--- config.mk ---
export PLATFORM = asap7
export DESIGN_NAME = mac_result_streamer_flat
export DESIGN_NICKNAME = d
export VERILOG_FILES = /design/src/rtl/mac_result_streamer_if.sv /design/src/rtl/mac_result_streamer.sv /design/src/flat_wrapper.sv
export SDC_FILE = /design/constraint.sdc
export NUM_CORES = 1
export LEC_CHECK = 0
export ABC_CLOCK_PERIOD_IN_PS = 550
export BUFFER_PORTS_ARGS = -buffer_cell BUFx2_ASAP7_75t_R
export CORE_MARGIN = 1
export CORE_UTILIZATION = 40
export CORNER = WC
export DETAILED_ROUTE_END_ITERATION = 8
export HOLD_SLACK_MARGIN = 15.0
export PLACE_DENSITY = 0.67
export SLEW_MARGIN = 5
export SYNTH_ARGS = -nofsm -noshare
export SYNTH_HDL_FRONTEND = slang
export SYNTH_SLANG_ARGS = --single-unit
--- constraint.sdc ---
# times in ps, capacitances in fF
create_clock -name clk -period 550 [get_ports clk]
set_clock_uncertainty 10 [all_clocks]
set_input_delay 55 -clock clk [delete_from_list [all_inputs] [get_ports clk]]
set_output_delay 55 -clock clk [all_outputs]
set_load 1 [all_outputs]
--- src/rtl/mac_result_streamer_if.sv ---
// AXI4-Stream channel carrying signed result elements out of the MAC read-out path.
interface mac_result_streamer_if #(
  parameter int OUT_W = 16
);
  logic signed [OUT_W-1:0] tdata;
  logic                    tvalid;
  logic                    tready;
  logic                    tlast;

  modport master (output tdata, tvalid, tlast, input tready);
  modport slave  (input tdata, tvalid, tlast, output tready);
endinterface

--- src/rtl/mac_result_streamer.sv ---
// Snapshots the NxN MAC accumulator matrix and streams it row-major as AXI4-Stream, TLAST on the last element.
// Optional feature macro: RESULT_SAT_EN (signed saturation of each element to OUT_W; default is two's-complement wrap).
module mac_result_streamer #(
  parameter int N     = 4,
  parameter int ACC_W = 32,
  parameter int OUT_W = 16
) (
  input  logic                    clk,
  input  logic                    rst_n,
  input  logic                    start,
  input  logic signed [ACC_W-1:0] acc [N][N],
  output logic                    snap,
  output logic                    busy,
  output logic                    done,
  mac_result_streamer_if.master   m_axis
);

  localparam int NUM_EL = N * N;
  localparam int IDX_W  = $clog2(NUM_EL);
  localparam logic [IDX_W-1:0] LAST_IDX = IDX_W'(NUM_EL - 1);

`ifdef RESULT_SAT_EN
  localparam logic signed [ACC_W-1:0] SAT_MAX = {{(ACC_W-OUT_W+1){1'b0}}, {(OUT_W-1){1'b1}}};
  localparam logic signed [ACC_W-1:0] SAT_MIN = {{(ACC_W-OUT_W+1){1'b1}}, {(OUT_W-1){1'b0}}};

  function automatic logic signed [OUT_W-1:0] conv(input logic signed [ACC_W-1:0] v);
    if (v > SAT_MAX)      conv = SAT_MAX[OUT_W-1:0];
    else if (v < SAT_MIN) conv = SAT_MIN[OUT_W-1:0];
    else                  conv = v[OUT_W-1:0];
  endfunction
`else
  function automatic logic signed [OUT_W-1:0] conv(input logic signed [ACC_W-1:0] v);
    conv = v[OUT_W-1:0];
  endfunction
`endif

  typedef enum logic {IDLE, STREAM} state_t;

  state_t                  state_reg;
  logic [IDX_W-1:0]        idx_reg;
  logic [IDX_W-1:0]        idx_inc;
  logic signed [OUT_W-1:0] tdata_reg;
  logic                    tvalid_reg;
  logic                    tlast_reg;
  logic                    busy_reg;
  logic                    done_reg;
  logic                    snap_reg;
  logic signed [OUT_W-1:0] acc_conv     [NUM_EL];
  logic signed [OUT_W-1:0] snap_buf_reg [NUM_EL];

  // Conversion happens before capture so the buffer only holds OUT_W-wide elements.
  for (genvar gi = 0; gi < NUM_EL; gi++) begin : g_conv
    assign acc_conv[gi] = conv(acc[gi / N][gi % N]);
  end

  assign idx_inc = idx_reg + 1'b1;

  always_ff @(posedge clk or negedge rst_n) begin
    if (!rst_n) begin
      state_reg  <= IDLE;
      idx_reg    <= '0;
      tdata_reg  <= '0;
      tvalid_reg <= 1'b0;
      tlast_reg  <= 1'b0;
      busy_reg   <= 1'b0;
      done_reg   <= 1'b0;
      snap_reg   <= 1'b0;
      for (int k = 0; k < NUM_EL; k++) snap_buf_reg[k] <= '0;
    end else begin
      snap_reg <= 1'b0;
      done_reg <= 1'b0;
      case (state_reg)
        IDLE: begin
          if (start) begin
            for (int k = 0; k < NUM_EL; k++) snap_buf_reg[k] <= acc_conv[k];
            tdata_reg  <= acc_conv[0];
            tvalid_reg <= 1'b1;
            tlast_reg  <= 1'b0;
            idx_reg    <= '0;
            busy_reg   <= 1'b1;
            snap_reg   <= 1'b1;
            state_reg  <= STREAM;
          end
        end
        STREAM: begin
          // Outputs only move on a handshake, which keeps them stable through stalls.
          if (tvalid_reg && m_axis.tready) begin
            if (idx_reg == LAST_IDX) begin
              tvalid_reg <= 1'b0;
              tlast_reg  <= 1'b0;
              busy_reg   <= 1'b0;
              done_reg   <= 1'b1;
              state_reg  <= IDLE;
            end else begin
              idx_reg   <= idx_inc;
              tdata_reg <= snap_buf_reg[idx_inc];
              tlast_reg <= (idx_inc == LAST_IDX);
            end
          end
        end
        default: state_reg <= IDLE;
      endcase
    end
  end

  assign m_axis.tdata  = tdata_reg;
  assign m_axis.tvalid = tvalid_reg;
  assign m_axis.tlast  = tlast_reg;
  assign busy          = busy_reg;
  assign done          = done_reg;
  assign snap          = snap_reg;

endmodule

--- src/flat_wrapper.sv ---
// flat-port wrapper written by rule: the top's interface ports become plain ports
module mac_result_streamer_flat 
#(
  parameter int N     = 4,
  parameter int ACC_W = 32,
  parameter int OUT_W = 16
)
  (clk, rst_n, start, acc, snap, busy, done, m_axis_tdata, m_axis_tvalid, m_axis_tlast, m_axis_tready);
  mac_result_streamer_if #(.OUT_W(OUT_W)) m_axis_i ();
  input  logic clk;
  input  logic rst_n;
  input  logic start;
  input  logic signed [ACC_W-1:0] acc[N][N];
  output logic snap;
  output logic busy;
  output logic done;
  output wire logic [$bits(m_axis_i.tdata)-1:0] m_axis_tdata;
  output wire logic [$bits(m_axis_i.tvalid)-1:0] m_axis_tvalid;
  output wire logic [$bits(m_axis_i.tlast)-1:0] m_axis_tlast;
  input wire logic [$bits(m_axis_i.tready)-1:0] m_axis_tready;
  assign m_axis_tdata = m_axis_i.tdata;
  assign m_axis_tvalid = m_axis_i.tvalid;
  assign m_axis_tlast = m_axis_i.tlast;
  assign m_axis_i.tready = m_axis_tready;
  mac_result_streamer #(.N(N), .ACC_W(ACC_W), .OUT_W(OUT_W)) u_core (.clk(clk), .rst_n(rst_n), .start(start), .acc(acc), .snap(snap), .busy(busy), .done(done), .m_axis(m_axis_i));
endmodule
==> results of run 1 <==
-- per-layer routing --
layer / vias up / routed length, microns / global-route usage
M7: - / 0 / 0
M6: 0 / 0 / 0
M5: 0 / 220 / 0.0255
M4: 167 / 784 / 0.0322
M3: 1479 / 3180 / 0.239
M2: 9981 / 2180 / 0.285
M1: 6755 / - / -
-- cells by family after synthesis --
| family | Yosys count | synth area share |
|---|---|---|
| AO/OA/AOI/OAI | 485 | 0.252 |
| XOR/XNOR | 2 | 0.00161 |
| buffers and inverters | 150 | 0.0499 |
| flip-flops | 281 | 0.533 |
| other | 1 | 0.000219 |
| AND/OR/NAND/NOR | 368 | 0.163 |
-- area by class of cell --
cell class	count	area share
clock buffer	27	0.0233
clock inverter	2	0.000488
inverter	45	0.00688
multi-input combinational	855	0.278
sequential	281	0.356
tap	164	0.0160
tie	281	0.0411
timing repair buffer	1107	0.278
-- worst paths after layout --
path,from,end,slack (ps),cells past startpoint
setup / recovery,u_core.idx_reg[1],u_core.m_axis.tdata[6],16,6
hold / removal,rst_n,u_core.snap_buf_reg[228],18,4
setup reg to reg,u_core.idx_reg[1],u_core.m_axis.tdata[6],16,6
hold reg to reg,u_core.snap_buf_reg[254],u_core.snap_buf_reg[254],74,1
max in group asynchronous,rst_n,u_core.snap_buf_reg[129],431,4
min in group clk,acc[489],u_core.m_axis.tdata[9],18,4
-- worst min-delay path: stages --
cell and delay, ps:
BUFx2 19, BUFx2 26, BUFx8 36, BUFx8 62
-- power by group --
part	internal (uW)	switching, uW	leakage (uW)
clock network	207	168	0.151
logic	771	579	2.07
registers	795	152	0.769
-- what timing repair did --
item / 4_1_cts / 5_1_grt
endpoints found under the setup margin: 0 / 1
hold buffers: 402 / 363
hold endpoints to repair: 339 / 140
-- cells in the mapped netlist, types with 10 or more instances --
library cell | n | area [sq um]
AO21x1 | 310 | 27.1
AND3x1 | 26 | 2.27
NAND2x1 | 22 | 1.92
OAI22x1 | 14 | 2.04
AND2x2 | 28 | 2.45
DFFASRHQNx1 | 281 | 107
BUFx2 | 91 | 6.63
BUFx3 | 12 | 1.05
AO32x1 | 10 | 1.17
OA22x2 | 34 | 4.96
OA211x2 | 43 | 5.02
AOI21x1 | 14 | 1.63
INVx1 | 43 | 1.88
NOR2x1 | 240 | 21.0
OA21x2 | 25 | 2.55
OR3x1 | 22 | 1.92
OR2x2 | 23 | 2.01
-- through the flow --
| stage | area [sq um] | total power (uW) | worst slack, ps |
|---|---|---|---|
| 2_1_floorplan | 212 | 1800 | 97.9 |
| 3_5_place_dp | 236 | 2040 | 16.6 |
| 4_1_cts | 272 | 2550 | 13.3 |
| 5_1_grt | 299 | 2760 | 3.41 |
| 6_report | 299 | 2680 | 15.6 |
| 3_3_place_gp | 236 | 2030 | 21.8 |
==> impl_results.md, run 1 <==
* Status: completed
* Final wirelength at between 6 and 7 mm
* Layout cell share with drive strength beyond 1 at 0.502
* Core ar. at 494 sq um
* CP required at 624 ps
* Highest-count cells in the layout ignoring fill and taps: 1067 x BUFx2, 310 x AO21x1, 281 x DFFASRHQNx1, 281 x TIEHIx1, 240 x NOR2x1
* DRC viols at 0
* Worst hold slack at 17.6 ps
* Port Buf Inserts at 280
* Post-synthesis sequential area ratio at 0.533
* Tmin final at about 530 ps
* HPWL Detailed at roughly 4.2 mm
* Number of synthesis warnings at 1
* # setup viols final at 0
* Vias per inst at roughly 6.7
* Ys flop type: DFFASRHQNx1
* First-pass GRT wire length at just under 9 mm
* Die X at 24.3 microns
* Footprint of the multi-input gates at 83.2 sq um
* Starting Density at 0.405
* Mapped Area at 200 sq um
* Setup crit end kind: flip-flop
* Ys async rst share at 1.00
* Fin. max-slew vios at 0
* Placed cells at 1968
* Die area at 593 sq um
* Startpoint Class: flip-flop
* Clk slew on worst S/H paths at approximately 23 ps
* Syn-to-layout area delta at 49.7%
* Final non-filler cell total at approximately 2800
* Drt wl/cell at 2.30 microns
* CP bufs+invs at 1
* Critical path fanouts, max at 28
* Worst-Skew Late Latency at approximately 130 ps
* Largest net degree at the start of global routing at between 70 and 80
* MaxCap Viol Count at 0
* Synthesized area per cell at 0.155 sq um
* CTS tree: built
* Setup repair bufs after CTS at 0
* Netlist cell types at 34
* Max reg flops at 256
* Clock sinks at 281
* CP delay by family, top: flip-flops
* Vias at roughly 18000
* Clock root buffer: BUFx8
* Final Cycle Share at 0.972
* WP data arrival at approximately 610 ps
* FF/Latch Area at between 100 and 150 sq um
* Final core occ at 0.605
* Most common cell after layout, fill and taps aside: BUFx2
* Total gr overflow at 0
* Worst Path Class, Setup: reg2reg
* Max frequency at 1870 MHz
* Total CTS buffers at 18
* Final nets at 3105
* Vias in the first global route at between 15000 and 20000
* H-tree levels at 1
* Antenna viol nets, final at 0
* Clock buffer depth at 3
* Gr usage total at 0.118
* Crit path cell chain: NOR3x1 > BUFx3 > XNOR2x2 > AO221x1 > OA21x2 > AOI221x1
* RSZ-0062 raised after global routing: no
* Seq cells post-synth at around 280
* Power Density at around 8900 nW/um^2
* Die H at about 24 microns
* Gpl congestion at approximately 0.63
* Crit path largest cell delay at around 130 ps
* 1st-iter DRT viols at 499
* Min-Delay Path Class: in2async
* I/O pins at 537
* Row cnt at 82
* Iteration count of the initial detailed-routing pass at 4
* Tightest Pin Transition at 195 ps
* Post-synthesis cell count at 1287
* Rel. slew slack at 0.391
* LEAKAGE at 2.99 uW
* Slowest cell on the critical path: DFFASRHQNx1
* Fin Setup TNS at 0 ps
* Final hold viol count at 0
* Worst vdd ir at 3.44 mV
* Ant diodes at 0
* # fillers at 2305
No activity file was read; power rests on OpenSTA's default activity.
==> run 2: changes to the inputs <==
ABC_AREA = 1   (was default)
PLACE_DENSITY = 0.66   (was 0.67)
==> run 2 against run 1 <==
Synthesized cell count rose by 22%. Sequential power fell by 3.8%. Global-route usage fell by 0.24 points. Non-clock buffer count fell by 110. Wire length rose by 2.1%. Via count rose by 5.2%. Register-to-register slack got worse by 2 ps. Critical path depth rose by 3. Die area rose by 9.3%. Largest power group unchanged.
==> impl_results.md, run 2 <==
* Clk slew on worst S/H paths at 23 ps
* Total CTS buffers at 18
* Worst-Skew Late Latency at ~130 ps
* Crit path largest cell delay at about 100 ps
* # setup viols final at 0
* Worst hold slack at approximately 15 ps
* Iteration count of the initial detailed-routing pass at 4
* Die H at 25.5 microns
* Crit path to: u_core.m_axis.tdata[6]
* Netlist cell types at 28
* Ys async rst share at 1.00
* Crit path cell chain: BUFx2 > NAND2x2 > BUFx6f > NOR2x1 > AOI21x1 > OAI21x1 > NOR2x1 > OAI21x1 > NAND2x1
* Status: completed
* H-tree levels at 1
* Row cnt at 86
* Largest area contributor in the netlist: DFFASRHQNx1
* Rel. slew slack at 0.152
* Worst Path Class, Setup: reg2reg
* Die X at 25.5 microns
* Total gr overflow at 0
* Vias at 19338
* Gr usage total at 0.116
* Starting Density at 0.405
* Die area at 648 sq um
* Core ar. at 543 sq um
* Min-Delay Path Class: in2reg
* Fin Setup TNS at 0 ps
* Post-synthesis sequential area ratio at 0.484
* CP required at 627 ps
* Seq cells post-synth at 281
* Design area at roughly 310 sq um
* R2R Setup Slk at between 10 and 15 ps
* Power Density at 8870 nW/um^2
* WP data arrival at 613 ps
* Worst R2R Path Depth at 9
* Clock sinks at between 200 and 300
* 1st-iter DRT viols at between 300 and 400
* Ant diodes at 0
* Final Cycle Share at 0.974
* Max reg flops at 256
* Final hold viol count at 0
* Crit Reg-Reg Startpoint: u_core.idx_reg[1]
* Largest net degree at the start of global routing at 92
* HPWL Detailed at between 4 and 5 mm
* R2r endpoint: u_core.m_axis.tdata[6]
* Vias per inst at between 6 and 7
* Tmin final at roughly 540 ps
* Ys flop type: DFFASRHQNx1
* Most frequent cell after synthesis: DFFASRHQNx1
* CTS tree: built
* Setup crit end kind: flip-flop
* Synthesized area per cell at 0.140 sq um
* Number of synthesis warnings at 1
* RSZ-0062 raised after global routing: no
* MaxCap Viol Count at 0
* Fin. max-slew vios at 0
* M3 wire len at 3.12 mm
* Worst vdd ir at 3.48 mV
* Vias in the first global route at 17269
* Placed cells at 2224
* Main area contributors after synthesis: DFFASRHQNx1 48%, AO21x1 11%, NOR2x1 7.9%
* Clock root buffer: BUFx8
* Startpoint Class: flip-flop
* M4 routed WL at 785 microns
* CP Launch Point: u_core.idx_reg[1]
* M2 Wirelength at 2.40 mm
* Antenna viol nets, final at 0
* Max frequency at 1870 MHz
* Final nets at 3256
* Tightest Pin Transition at 271 ps
* Drt wl/cell at 2.22 microns
* Placed cell areas at 253 sq um
* Mapped Area at 220 sq um
* Port Buf Inserts at 280
* Highest-count cells in the layout ignoring fill and taps: 969 x BUFx2, 281 x DFFASRHQNx1, 281 x TIEHIx1, 279 x AO21x1, 198 x NOR2x1
* Post-synthesis cell count at 1567
* First-pass GRT wire length at 9.53 mm
* Final non-filler cell total at 2924
* Clock buffer depth at 3
* Gpl congestion at 0.556
* Top cell type's share of synthesized area at 0.484
* LEAKAGE at 2.97 uW
* Critical path fanouts, max at slightly below 60
* Final wirelength at 6.50 mm
* Synth cell count leaders: 281 x DFFASRHQNx1, 280 x AO21x1, 198 x NOR2x1
* Layout cell share with drive strength beyond 1 at 0.388
* Most common cell after layout, fill and taps aside: BUFx2
* I/O pins at 537
* Slowest cell on the critical path: DFFASRHQNx1
* DRC viols at 0
* Syn-to-layout area delta at 40.6%
## run 2: critical path: cells and delay by family (launching register included)
family	cells	cell delay [ps]
compound gates	3	76
buf+inv	2	117
flops	1	99
simple gates	4	127
## run 2: cell families after synthesis
| kind of cell | synth area share |
|---|---|
| XOR/XNOR | 0.00146 |
| flip-flops | 0.484 |
| other | 0.000199 |
| AO/OA/AOI/OAI | 0.245 |
| buffers and inverters | 0.0787 |
| AND/OR/NAND/NOR | 0.190 |
## run 2: through the flow
stage                     setup WS [ps]   util  power, uW
after global routing               1.23  0.570       2850
after detailed placement          -42.7  0.467       2200
after floorplan                    86.9      -       1960
after CTS                          37.4  0.542       2720
after global placement            -41.2  0.467       2190
final                              14.0  0.570       2750
## run 2: layer usage
layer | GRT usage | vias to the layer above
M1 | - | 7220
M2 | 0.288 | 10518
M3 | 0.230 | 1420
M4 | 0.0319 | 176
M5 | 0.0192 | 2
M6 | 0 | 2
M7 | 0 | -
## run 2: layout make-up
type                       instances  area (sq um)
tie                              281          12.3
fill                            2696           234
timing repair buffer             997          74.4
sequential                       281           107
clock inverter                     4         0.379
inverter                         177          7.95
multi-input combinational        984          96.3
clock buffer                      28          6.52
tap                              172          5.02
## run 2: worst min-delay path by stage
stage	from	endpoint	slack [ps]	cells past startpoint
final	m_axis_tready	u_core.m_axis.tlast	15	5
after global routing	start	u_core.snap_buf_reg[120]	15	4
after CTS	acc[358]	u_core.snap_buf_reg[182]	-34	3
after detailed placement	rst_n	u_core.snap_buf_reg[129]	81	1
after global placement	rst_n	u_core.snap_buf_reg[145]	79	1
after floorplan	rst_n	u_core.done	17	0
## run 2: where the power goes
| part | switching (uW) | internal [uW] |
|---|---|---|
| combinational | 789 | 679 |
| sequential | 131 | 779 |
| clock | 171 | 193 |
| total | 1090 | 1650 |
## run 2: repair_timing
item,4_1_cts,5_1_grt
setup buffers,5,0
setup endpoints to repair,16,0
hold buffers,453,210
hold endpoints to repair,345,98
==> run 3: changes to the inputs <==
REMOVE_ABC_BUFFERS = 1   (was default)
==> run 3 against run 2 <==
Sequential cell count is the same. Clock power grew 3%. Critical path depth shrank 2. Clock-buffer cell count shrank 2. Sequential power is essentially flat. Critical path type unchanged. Largest cell class unchanged.
==> impl_results.md, run 3 (same netlist as run 2, synthesis figures left out) <==
* MaxCap Viol Count at 0
* 1st-iter DRT viols at ~380
* Crit Reg-Reg Startpoint: u_core.idx_reg[2]
* I/O pins at 537
* CTS tree: built
* Layout cell share with drive strength beyond 1 at 0.389
* Worst R2R Path Depth at 7
* Die area at ~650 sq um
* Fin. max-slew vios at 0
* Setup crit end kind: flip-flop
* Clock buffer depth at 3
* First-pass GRT wire length at ~9.4 mm
* Critical path fanouts, max at 14
* Final hold viol count at 0
* Iteration count of the initial detailed-routing pass at 4
* LEAKAGE at 3.01 uW
* Starting Density at 0.405
* Drt wl/cell at 2.19 microns
* Gr usage total at 0.113
* Largest net degree at the start of global routing at 100
* Startpoint Class: flip-flop
* Rel. slew slack at 0.357
* Max reg flops at 256
* Final wirelength at approximately 6.4 mm
* Syn-to-layout area delta at 41.3%
* # setup viols final at 0
* Crit path to: u_core.m_axis.tdata[0]
* DRC viols at 0
* Die X at approximately 25 microns
* R2r endpoint: u_core.m_axis.tdata[0]
* Die H at 25.5 microns
* RSZ-0062 raised after global routing: no
* Antenna viol nets, final at 0
* Gpl congestion at 0.549
* M3 wire len at ~3.2 mm
* M2 Wirelength at 2.27 mm
* Most common cell after layout, fill and taps aside: BUFx2
* Clock root buffer: BUFx8
* Tmin final at between 500 and 600 ps
* Min-Delay Path Class: in2async
* Power Density at 8840 nW/um^2
* Worst path setup slack after routing at 22.6 ps
* Vias in the first global route at 17413
* HPWL Detailed at 4.01 mm
* Highest-count cells in the layout ignoring fill and taps: 963 x BUFx2, 281 x DFFASRHQNx1, 281 x TIEHIx1, 279 x AO21x1, 198 x NOR2x1
* Final nets at 3263
* CP required at 628 ps
* Core ar. at 543 sq um
* Max frequency at 1900 MHz
* Uppermost routed layer: M5
* Total gr overflow at 0
* Clk slew on worst S/H paths at roughly 23 ps
* Ant diodes at 0
* Worst vdd ir at 3.65 mV
* Worst Path Class, Setup: reg2reg
* WP data arrival at 605 ps
* Vias per inst at about 6.7
* R2R Setup Slk at roughly 23 ps
* Clock sinks at approximately 280
* Final Cycle Share at 0.959
* Vias at slightly below 20000
* Port Buf Inserts at 280
* Worst-Skew Late Latency at 125 ps
* H-tree levels at 1
* CP Launch Point: u_core.idx_reg[2]
* Place WS at -19.1 ps
* Row cnt at 86
* Status: completed
* Total CTS buffers at 18
* Fin Setup TNS at 0 ps
* M4 routed WL at 736 microns
* Tightest Pin Transition at 206 ps
## run 3: changes by cell type in the layout (fill, tap and decap cells not counted), sizes merged
cell     delta
CKINVDC     +1
INV         -2
BUF         +5
## run 3: cell type report
class / instances / area [sq um]
fillers: 2552 / 232
multi-input cells: 984 / 96.3
inverters: 177 / 7.98
tie cells: 281 / 12.3
well taps: 172 / 5.02
clock buffers: 26 / 6.90
clock inverters: 3 / 0.496
repair buffers: 1004 / 75.5
flip-flops and latches: 281 / 107
## run 3: layer usage
layer  vias to the layer above  GRT usage
M5                           0     0.0157
M4                         170     0.0236
M7                           -          0
M1                        7231          -
M3                        1453      0.239
M6                           0          0
M2                       10677      0.270
## run 3: through the flow
| stage | hold WS (ps) | cell area (sq um) | utilization | total power, uW | instances |
|---|---|---|---|---|---|
| after floorplan | 16.8 | 223 | - | 2000 | 1723 |
| after global routing | 16.7 | 311 | 0.573 | 2850 | 2928 |
| after CTS | -33.4 | 295 | 0.544 | 2720 | 2725 |
| after global placement | 77.3 | 254 | 0.469 | 2180 | 2237 |
| after detailed placement | 76.8 | 254 | 0.469 | 2190 | 2237 |
| final | 14.5 | 311 | 0.573 | 2750 | 2928 |
## run 3: repair_timing
| item | in CTS | in global routing |
|---|---|---|
| hold endpoints to repair | 343 | 96 |
| setup buffers | 3 | 0 |
| cloned | 0 | 0 |
| setup endpoints to repair | 16 | 8 |
| hold buffers | 456 | 201 |
## run 3: worst max-delay path: stages, from the launching register on
cell and delay, ps:
DFFASRHQNx1 145, NOR3x2 74, NOR2x2 64, BUFx5 81, NOR3x1 40, OAI21x1 29, OAI21x1 20, NAND2x1 19
## run 3: power by group
part	switching [uW]	total (uW)	internal, uW
sequential	134	914	779
combinational	775	1460	682
clock	168	376	207
total	1080	2750	1670
## run 3: worst min-delay path by stage
stage | cells past startpoint | end | slack (ps)
floorplan | 0 | u_core.done | 17
global placement | 1 | u_core.snap_buf_reg[1] | 77
detailed placement | 1 | u_core.snap_buf_reg[1] | 77
CTS | 3 | u_core.snap_buf_reg[119] | -33
global route | 5 | u_core.snap_buf_reg[87] | 17
finish | 4 | u_core.snap_buf_reg[142] | 14
